**config.mk**
```make
export PLATFORM = ihp-sg13g2
export DESIGN_NAME = hilo_mult_ctrl
export DESIGN_NICKNAME = d
export VERILOG_FILES = /design/src/rtl/hilo_mult_ctrl.sv
export SDC_FILE = /design/constraint.sdc
export NUM_CORES = 1
export LEC_CHECK = 0
export ABC_AREA = 1
export BUFFER_PORTS_ARGS = -buffer_cell sg13g2_buf_2
export CAP_MARGIN = 20
export CORE_ASPECT_RATIO = 1.5
export CORE_UTILIZATION = 53
export DETAILED_ROUTE_END_ITERATION = 16
export HOLD_SLACK_MARGIN = 0.05
export PLACE_DENSITY = 0.83
export SLEW_MARGIN = 0
export SYNTH_ARGS = -nofsm -noshare
export SYNTH_HDL_FRONTEND = slang
export SYNTH_SLANG_ARGS = --single-unit
```
**constraint.sdc**
```tcl
create_clock -name CLK -period 2.93 [get_ports CLK]
set_clock_uncertainty 0.2 [all_clocks]
set_input_delay 0.586 -clock CLK [delete_from_list [all_inputs] [get_ports CLK]]
set_output_delay 0.586 -clock CLK [all_outputs]
set_load 0.005 [all_outputs]
```
**src/rtl/hilo_mult_ctrl.sv**
```systemverilog
// hilo_mult_ctrl: sequential wrapper around the combinational MULT32 array.
// Registers operand magnitudes, waits LATENCY cycles for the ripple array to
// settle, then captures the sign-corrected 64-bit product into HI/LO.
// Also handles MTHI/MTLO moves and drives BUSY/DONE for the pipeline.
// Optional feature: define MULT_ACC_EN to enable MADD/MADDU accumulation.

module hilo_mult_ctrl #(
   parameter int unsigned LATENCY = 4  // settle cycles, legal 1..15
) (
   input  logic        CLK,
   input  logic        RST_N,
   input  logic        START,
   input  logic        SIGNED,
   input  logic [31:0] RS,
   input  logic [31:0] RT,
   input  logic        FLUSH,
   input  logic        MTHI,
   input  logic        MTLO,
   input  logic [31:0] WDATA,
   input  logic        ACC,
   output logic [31:0] MUL_OP1,
   output logic [31:0] MUL_OP2,
   input  logic [31:0] MUL_HI,
   input  logic [31:0] MUL_LO,
   output logic [31:0] HI,
   output logic [31:0] LO,
   output logic        BUSY,
   output logic        DONE
);

   typedef enum logic [0:0] {StIdle, StRun} state_e;

   localparam logic [3:0] CntInit = 4'(LATENCY - 1);

   state_e      state_q;
   logic [3:0]  cnt_q;
   logic        neg_q;
   logic [31:0] op1_q, op2_q;
   logic [31:0] hi_q, lo_q;
   logic        busy_q, done_q;

   logic [31:0] op1_d, op2_d;
   logic        neg_d;
   logic [63:0] prod_raw, prod_fix, hilo_new;

`ifdef MULT_ACC_EN
   logic        acc_q;
`else
   logic        unused_acc;
   assign unused_acc = ACC;
`endif

   // Operand conditioning: magnitudes for signed ops. 0x80000000 maps to
   // itself, which is the correct unsigned magnitude 2^31.
   always_comb begin
      op1_d = (SIGNED & RS[31]) ? (~RS + 32'd1) : RS;
      op2_d = (SIGNED & RT[31]) ? (~RT + 32'd1) : RT;
      neg_d = SIGNED & (RS[31] ^ RT[31]);
   end

   // Sign correction of the settled array output, plus optional accumulate.
   always_comb begin
      prod_raw = {MUL_HI, MUL_LO};
      prod_fix = neg_q ? (~prod_raw + 64'd1) : prod_raw;
      hilo_new = prod_fix;
`ifdef MULT_ACC_EN
      if (acc_q) begin
         hilo_new = {hi_q, lo_q} + prod_fix;
      end
`endif
   end

   // Control FSM with registered outputs; FLUSH beats the final capture edge.
   always_ff @(posedge CLK or negedge RST_N) begin
      if (!RST_N) begin
         state_q <= StIdle;
         cnt_q   <= 4'd0;
         neg_q   <= 1'b0;
         op1_q   <= 32'd0;
         op2_q   <= 32'd0;
         hi_q    <= 32'd0;
         lo_q    <= 32'd0;
         busy_q  <= 1'b0;
         done_q  <= 1'b0;
`ifdef MULT_ACC_EN
         acc_q   <= 1'b0;
`endif
      end else begin
         done_q <= 1'b0;
         unique case (state_q)
            StIdle: begin
               if (START) begin
                  op1_q   <= op1_d;
                  op2_q   <= op2_d;
                  neg_q   <= neg_d;
                  cnt_q   <= CntInit;
                  state_q <= StRun;
                  busy_q  <= 1'b1;
`ifdef MULT_ACC_EN
                  acc_q   <= ACC;
`endif
               end else begin
                  if (MTHI) hi_q <= WDATA;
                  if (MTLO) lo_q <= WDATA;
               end
            end
            StRun: begin
               if (FLUSH) begin
                  state_q <= StIdle;
                  busy_q  <= 1'b0;
               end else if (cnt_q != 4'd0) begin
                  cnt_q <= cnt_q - 4'd1;
               end else begin
                  hi_q    <= hilo_new[63:32];
                  lo_q    <= hilo_new[31:0];
                  state_q <= StIdle;
                  busy_q  <= 1'b0;
                  done_q  <= 1'b1;
               end
            end
            default: begin
               state_q <= StIdle;
               busy_q  <= 1'b0;
            end
         endcase
      end
   end

   assign MUL_OP1 = op1_q;
   assign MUL_OP2 = op2_q;
   assign HI      = hi_q;
   assign LO      = lo_q;
   assign BUSY    = busy_q;
   assign DONE    = done_q;

endmodule

```
==> impl_results.md, run 1 <==
- Clock Power Share: 0.283
- Setup Crit Path Kind: input port to flop
- Detailed Route WL: 40500 um
- Mapped Cells: 1113
- Worst setup path start: RT[1]
- Post-DR wirelength/cell: 25.9 um
- Number of global-route vias before repair: 8649
- Post-synth cell types: 28
- Core region area: 28000 um2
- Seq/Total Area, Yosys: 0.441
- Die W: 173 um
- Failing checks: max-fanout violations
- Flops & latches, synth: 136
- Share of layout cells above drive strength 1: 0.243
- CTS Root Cell: buf_8
- Largest net degree at the start of global routing: 17
- Hold_sp: cnt_q[3]
- Status: finished, violations left
- Routed Metal2 length: 21300 um
- Syn Nets: 1281
- Grt ovf: 0
- Routed vias/inst: 5.86
- Clock Path Buffers: 3
- Worst Hold Depth: 2
- Crit-path max FO: 5
- Pre-antenna DRT Iters: 5
- Routed wl Metal4: 2280 um
- Relative slew margins: 0.881
- CP endpoint: MUL_OP2[30]
- DR iter-0 viols: 605
- Dpl cell area: 18500 um2
- Die area: 41800 um2
- Clock Latency Late Sink: 0.36 ns
- Commonest cells after routing, fill and taps aside: 301 x buf_2, 181 x a21oi_1, 148 x inv_1
- Post-route DRC: 0
- Reg2reg path depth: 10
- Top sig layer: Metal4
- GR Util All Layers: 0.127
- Critical path capture point type: flop
- Max-fanout violation count: 1
- N_taps: 0
- Metal3 wire length: 16900 um
- Worst-Margin Slew: 0.298 ns
- CTS tree: built
- Peak VDD IR: 6.53 mV
- IO Count: 298
- Most used DFF post-synth: dfrbpq_1
- Sw Pwr: 2.15 mW
- Ys Warns: 1
- RSZ-0062 raised after global routing: true
- Finished Cell Area: 20100 um2
- Final worst-path cycle share: 0.924
- Reg2Reg Launch Point: state_q
- Internal: 6.06 mW
- Combinational share of power: 0.261
- RePlAce Congestion: 0.605
- Antenna cell count: 0
- Fin crit period: 2.71 ns
- H-tree lvl count: 5
- Filler cell count: 1349
- Initial antenna violation count: 0
- Multi-input gate area: 7220 um2
- Setup Viol. Count Final: 0
- Synthesized area per cell: 13.6 um2
- CTS Sinks: 136
- PD cells: 408 nW/um2
- Syn-to-layout area delta: 33.3%
- Total power: 8.21 mW
- Reg power frac: 0.457
- Worst endpoint required time: 2.97 ns
- Fmax: 0.369 GHz
- Final ANT Viol Nets: 0
- Max-cap violations: 0
- Pleak: 633 nW
- Startpoint Class: input port
- Arrival @ worst endpoint: 2.75 ns
- FF-to-FF setup slack: 1.00 ns
- Nets: 1724
- Final-report hold violation count: 0
- Hold_ws: 0.0816 ns
- Worst min path class: flop to flop
- Initial core utilization: 0.540
- Global-route wire length before repair: 60500 um
- Fin util: 0.719
- Row Count: 54
- Register area: 6660 um2
- Via count: 9152
- Chip height: 242 um
- IO buf count: 296
- DP Wirelength: 33400 um
- Final slew viol count: 0
- CTS Buf Count: 49
- Reg clk slew, reported paths: 0.03 ns
- Sw Share: 0.262
- Synthesized cell area: 15100 um2
- Worst R2R End: HI[18]
- Leading cell type in the layout, fill and taps excluded: buf_2
==> worst max-delay path: stages <==
cell      delay, ns
buf_2          0.07
inv_1          0.04
nand4_1        0.16
nor2_2         0.12
nand2b_1       0.10
nor2_1         0.09
nand3_1        0.16
nor2_2         0.09
nand2b_1       0.09
nor2b_2        0.06
nand2_1        0.07
nor2_1         0.09
nand4_1        0.15
nor2_1         0.11
nand3_1        0.15
nor3_2         0.19
nand3_1        0.15
nand2_1        0.07
xnor2_1        0.09
nand2_1        0.06
nand2_1        0.03
==> cells in the mapped netlist (3+ instances only) <==
master / count / area share
dfrbpq_1: 136 / 0.44
nor3_1: 14 / 0.0084
nor2_2: 3 / 0.0022
nand2_1: 101 / 0.048
nand2b_1: 13 / 0.0078
nor2_1: 140 / 0.067
inv_2: 3 / 0.0014
nor4_1: 6 / 0.0043
nor3_2: 7 / 0.0076
buf_1: 57 / 0.027
a21oi_1: 181 / 0.11
a22oi_1: 52 / 0.037
xnor2_1: 39 / 0.037
buf_2: 3 / 0.0018
nand3b_1: 19 / 0.016
xor2_1: 19 / 0.018
nand3_1: 65 / 0.039
and2_1: 3 / 0.0018
nand4_1: 8 / 0.0058
nand2_2: 3 / 0.0022
inv_1: 142 / 0.051
nor2b_1: 5 / 0.0030
o21ai_1: 75 / 0.045
a21o_1: 14 / 0.012
==> power groups by stage <==
stage	Sequential [mW]	Combinational (mW)	Clock, mW
6_report	3.75	2.14	2.32
5_1_grt	3.81	2.37	2.41
4_1_cts	3.75	2.14	2.33
3_5_place_dp	3.77	2.13	0
3_3_place_gp	3.75	2.06	0
2_1_floorplan	3.72	1.03	0
==> how the worst min path moves through the flow <==
stage	endpoint	slack [ns]
after floorplan	cnt_q[3]	0.05
after global placement	cnt_q[3]	0.06
after detailed placement	cnt_q[3]	0.07
after CTS	cnt_q[3]	0.08
after global routing	cnt_q[3]	0.09
final	cnt_q[3]	0.08
==> per-stage QoR <==
stage | instances | setup TNS (ns) | worst slack [ns]
2_1_floorplan | 1113 | 0 | 0.154
3_3_place_gp | 1499 | -0.542 | -0.0702
3_5_place_dp | 1499 | -1.62 | -0.138
4_1_cts | 1556 | 0 | 0.201
5_1_grt | 1562 | -0.0421 | -0.0421
6_report | 1562 | 0 | 0.222
==> logic make-up after synthesis <==
kind of cell	count (synthesis)	share of synthesized area
DFF	136	0.441
AOI/OAI and AO/OA	324	0.205
xor gates and xnor gates	58	0.0557
muxes	1	0.00120
buffers and inverters	206	0.0833
and+or+nand+nor	388	0.214
==> state kept, by name (all words and copies together) (netlist names) <==
name	flops
HI	32
LO	32
MUL_OP1	32
MUL_OP2	32
cnt_q	4
BUSY	1
DONE	1
neg_q	1
state_q	1
==> routing by layer <==
layer   vias to the layer above  track usage
Metal3                      372        0.185
Metal5                        -            0
Metal4                        0      0.00468
Metal1                     4705            -
Metal2                     4075        0.340
==> timing repair <==
item                                    CTS  global route
endpoints found under the hold margin     0             0
resized for setup                         0            13
endpoints found under the setup margin    0             9
setup buffers                             0             6
hold buffers                              0             0
==> area by class of cell <==
type,count,share of cell area
Sequential cell,136,0.331
Clock inverter,8,0.00216
Clock buffer,49,0.0747
Inverter,145,0.0398
Timing Repair Buffer,453,0.195
Multi-Input combinational cell,771,0.358
No activity file was read; power rests on OpenSTA's default activity.
==> inputs of run 2 (changes only) <==
--- a/config.mk
+++ b/config.mk
@@ -10,9 +10,11 @@
 export CAP_MARGIN = 20
 export CORE_ASPECT_RATIO = 1.5
 export CORE_UTILIZATION = 53
+export CTS_BUF_LIST = sg13g2_buf_4 sg13g2_buf_8 sg13g2_buf_16
 export DETAILED_ROUTE_END_ITERATION = 16
 export HOLD_SLACK_MARGIN = 0.05
 export PLACE_DENSITY = 0.83
+export SETUP_SLACK_MARGIN = 0.5
 export SLEW_MARGIN = 0
 export SYNTH_ARGS = -nofsm -noshare
 export SYNTH_HDL_FRONTEND = slang
==> run 2 against run 1 <==
Compared with the run above: the run ends with max-fanout violations, negative setup slack unresolved; final cell count is 11% higher; cell area is 11% higher; first-iteration DRC count rose to 2.5 times the previous value; hold slack got worse by 0.0094 ns; fmax is 19% lower; highest routed layer is now Metal5.
==> impl_results.md, run 2 (synthesis gave the netlist of run 1 again) <==
- Commonest cells after routing, fill and taps aside: 366 x buf_2, 242 x buf_1, 153 x a21oi_1
- Internal: 6.14 mW (+1.3%)
- Critical path capture point type: flop
- Max-cap violations: 0 (unchanged)
- Fin crit period: 3.35 ns (+0.641 ns)
- H-tree lvl count: 5 (unchanged)
- Leading cell type in the layout, fill and taps excluded: buf_2
- DP Wirelength: 32700 um (-2.1%)
- Sw Share: 0.282 (+0.0202)
- PD cells: 382 nW/um2 (-6.2%)
- Final worst-path cycle share: 1.14 (+0.219)
- Grt ovf: 0 (unchanged)
- Max-fanout violation count: 1 (unchanged)
- CTS Buf Count: 49 (unchanged)
- Number of global-route vias before repair: 9913 (+15%)
- Clock Power Share: 0.276 (-0.007)
- IO buf count: 296 (unchanged)
- Initial antenna violation count: 0 (unchanged)
- Core region area: 28000 um2 (unchanged)
- Reg power frac: 0.445 (-0.012)
- Hold_sp: cnt_q[3]
- Layout Cells excl Fill: 1740 (+11%)
- Combinational share of power: 0.279 (+0.018)
- Share of layout cells above drive strength 1: 0.312 (+0.0688)
- Setup Viol. Count Final: 23 (+23)
- Final Worst Setup Slack: -0.419 ns (-0.641 ns)
- Setup Crit Path Kind: input port to flop
- Sw Pwr: 2.41 mW (+12%)
- Relative slew margins: 0.841 (-0.0407)
- Startpoint Class: input port
- Detailed Route WL: 55100 um (+36%)
- Nets: 1902 (+10%)
- FF-to-FF setup slack: 0.84 ns (-0.16 ns)
- Pre-CTS WS: -0.133 ns (+0.00471 ns)
- Worst min path class: flop to flop
- N_taps: 0 (unchanged)
- Reg clk slew, reported paths: 0.03 ns (about the same)
- Chip height: 242 um (unchanged)
- CTS Root Cell: buf_8
- Hold EP: cnt_q[3]
- Worst Hold Depth: 2 (unchanged)
- GR Util All Layers: 0.144 (+0.0167)
- Hold-fix buffers, CTS: 0 (unchanged)
- CTS tree: built
- Arrival @ worst endpoint: 3.39 ns (+0.64 ns)
- Crit-path max FO: 5 (unchanged)
- Reg2Reg Launch Point: state_q
- Hold_ws: 0.0722 ns (-0.00940 ns)
- RePlAce Congestion: 0.599 (-0.94%)
- Pre-antenna DRT Iters: 5 (unchanged)
- Initial core utilization: 0.540 (unchanged)
- Final slew viol count: 0 (unchanged)
- Row Count: 54 (unchanged)
- Worst-Margin Slew: 0.400 ns (+0.102 ns)
- IO Count: 298 (unchanged)
- DR iter-0 viols: 1538 (+150%)
- Clock Path Buffers: 3 (unchanged)
- Fmax: 0.299 GHz (-19%)
- Antenna cell count: 0 (unchanged)
- CTS Sinks: 136 (unchanged)
- Final ANT Viol Nets: 0 (unchanged)
- Reg2reg path depth: 10 (unchanged)
- Worst endpoint required time: 2.97 ns (about the same)
- Worst R2R End: HI[13]
- Die W: 173 um (unchanged)
- Failing checks: max-fanout violations, negative setup slack
- Filler cell count: 1034 (-23%)
- Pleak: 564 nW (-11%)
- Peak VDD IR: 7.05 mV (+8.0%)
- Via count: 11300 (+23%)
- RSZ-0062 raised after global routing: true
- Final-report hold violation count: 0 (unchanged)
- Global-route wire length before repair: 68900 um (+14%)
- Clock Latency Late Sink: 0.37 ns (about the same)
- Placed cells: 1496 (-0.20%)
- Die area: 41800 um2 (unchanged)
- Syn-to-layout area delta: 48.0%
- Post-route DRC: 0 (unchanged)
- Largest net degree at the start of global routing: 17 (unchanged)
- Post-DR wirelength/cell: 31.7 um (+22%)
- Status: finished, violations left
- Routed vias/inst: 6.49 (+11%)
[run 2: cell count changes in the layout (fill, tap and decap cells not counted), sizes merged]
cell and change:
buf +178
[run 2: per-layer routing]
metal / share of wire / vias up / GRT usage / wire length (um)
Metal5: 0.0055 / - / 0 / 303
Metal4: 0.14 / 48 / 0.0116 / 7590
Metal3: 0.40 / 1014 / 0.213 / 22300
Metal2: 0.45 / 5163 / 0.372 / 25000
Metal1: - / 5065 / - / -
[run 2: repair_timing]
item / in CTS / in global routing
cloned: 0 / 0
setup buffers: 107 / 80
setup endpoints to repair: 47 / 72
gates resized for setup: 31 / 156
pin swaps: 31 / 76
[run 2: layout make-up]
class / count / area, um2 / share of cell area
clock buffers: 49 / 1500 / 0.0672
clock inverters: 8 / 43.5 / 0.00195
inverters: 145 / 880 / 0.0393
multi-input cells: 771 / 7550 / 0.337
flip-flops and latches: 136 / 6660 / 0.298
repair buffers: 631 / 5740 / 0.257
[run 2: how the worst max path moves through the flow]
stage,to,cells after the start,slack [ns],startpoint
finish,MUL_OP2[31],22,-0.42,RT[3]
global route,MUL_OP2[31],22,-0.54,RT[1]
CTS,HI[21],20,0.25,MUL_LO[0]
detailed placement,HI[23],20,-0.13,MUL_LO[0]
global placement,HI[30],19,-0.07,MUL_LO[0]
floorplan,HI[23],17,0.15,MUL_LO[0]
[run 2: stage by stage]
stage | area (um2) | total power [mW] | util | TNS, ns
after global routing | 22400 | 8.90 | 0.799 | -6.24
after floorplan | 15200 | 4.77 | - | 0
final | 22400 | 8.55 | 0.799 | -3.76
after CTS | 21100 | 8.26 | 0.753 | 0
after global placement | 18500 | 5.82 | 0.661 | -0.754
after detailed placement | 18500 | 5.89 | 0.661 | -1.71
[run 2: power by group through the flow]
stage               registers [mW]  logic, mW  clock network (mW)
CTS                           3.76       2.18                2.32
floorplan                     3.72       1.05                   0
global route                  3.85       2.60                2.45
detailed placement            3.77       2.13                   0
global placement              3.75       2.06                   0
finish                        3.81       2.38                2.36
[run 2: worst max-delay path, cell delays in order]
cell      delay (ns)
buf_8           0.06
inv_8           0.02
nand4_1         0.17
nor2_2          0.11
buf_1           0.11
nand2b_1        0.14
nor2_2          0.13
nand3_1         0.17
nor2_2          0.13
nand2b_1        0.09
buf_1           0.09
nor2b_2         0.08
nand2_2         0.07
nor2_2          0.09
nand4_1         0.18
nor2_1          0.15
nand3_1         0.15
nor3_2          0.22
nand3_1         0.19
o21ai_1         0.21
nand3_1         0.18
nand2_1         0.06
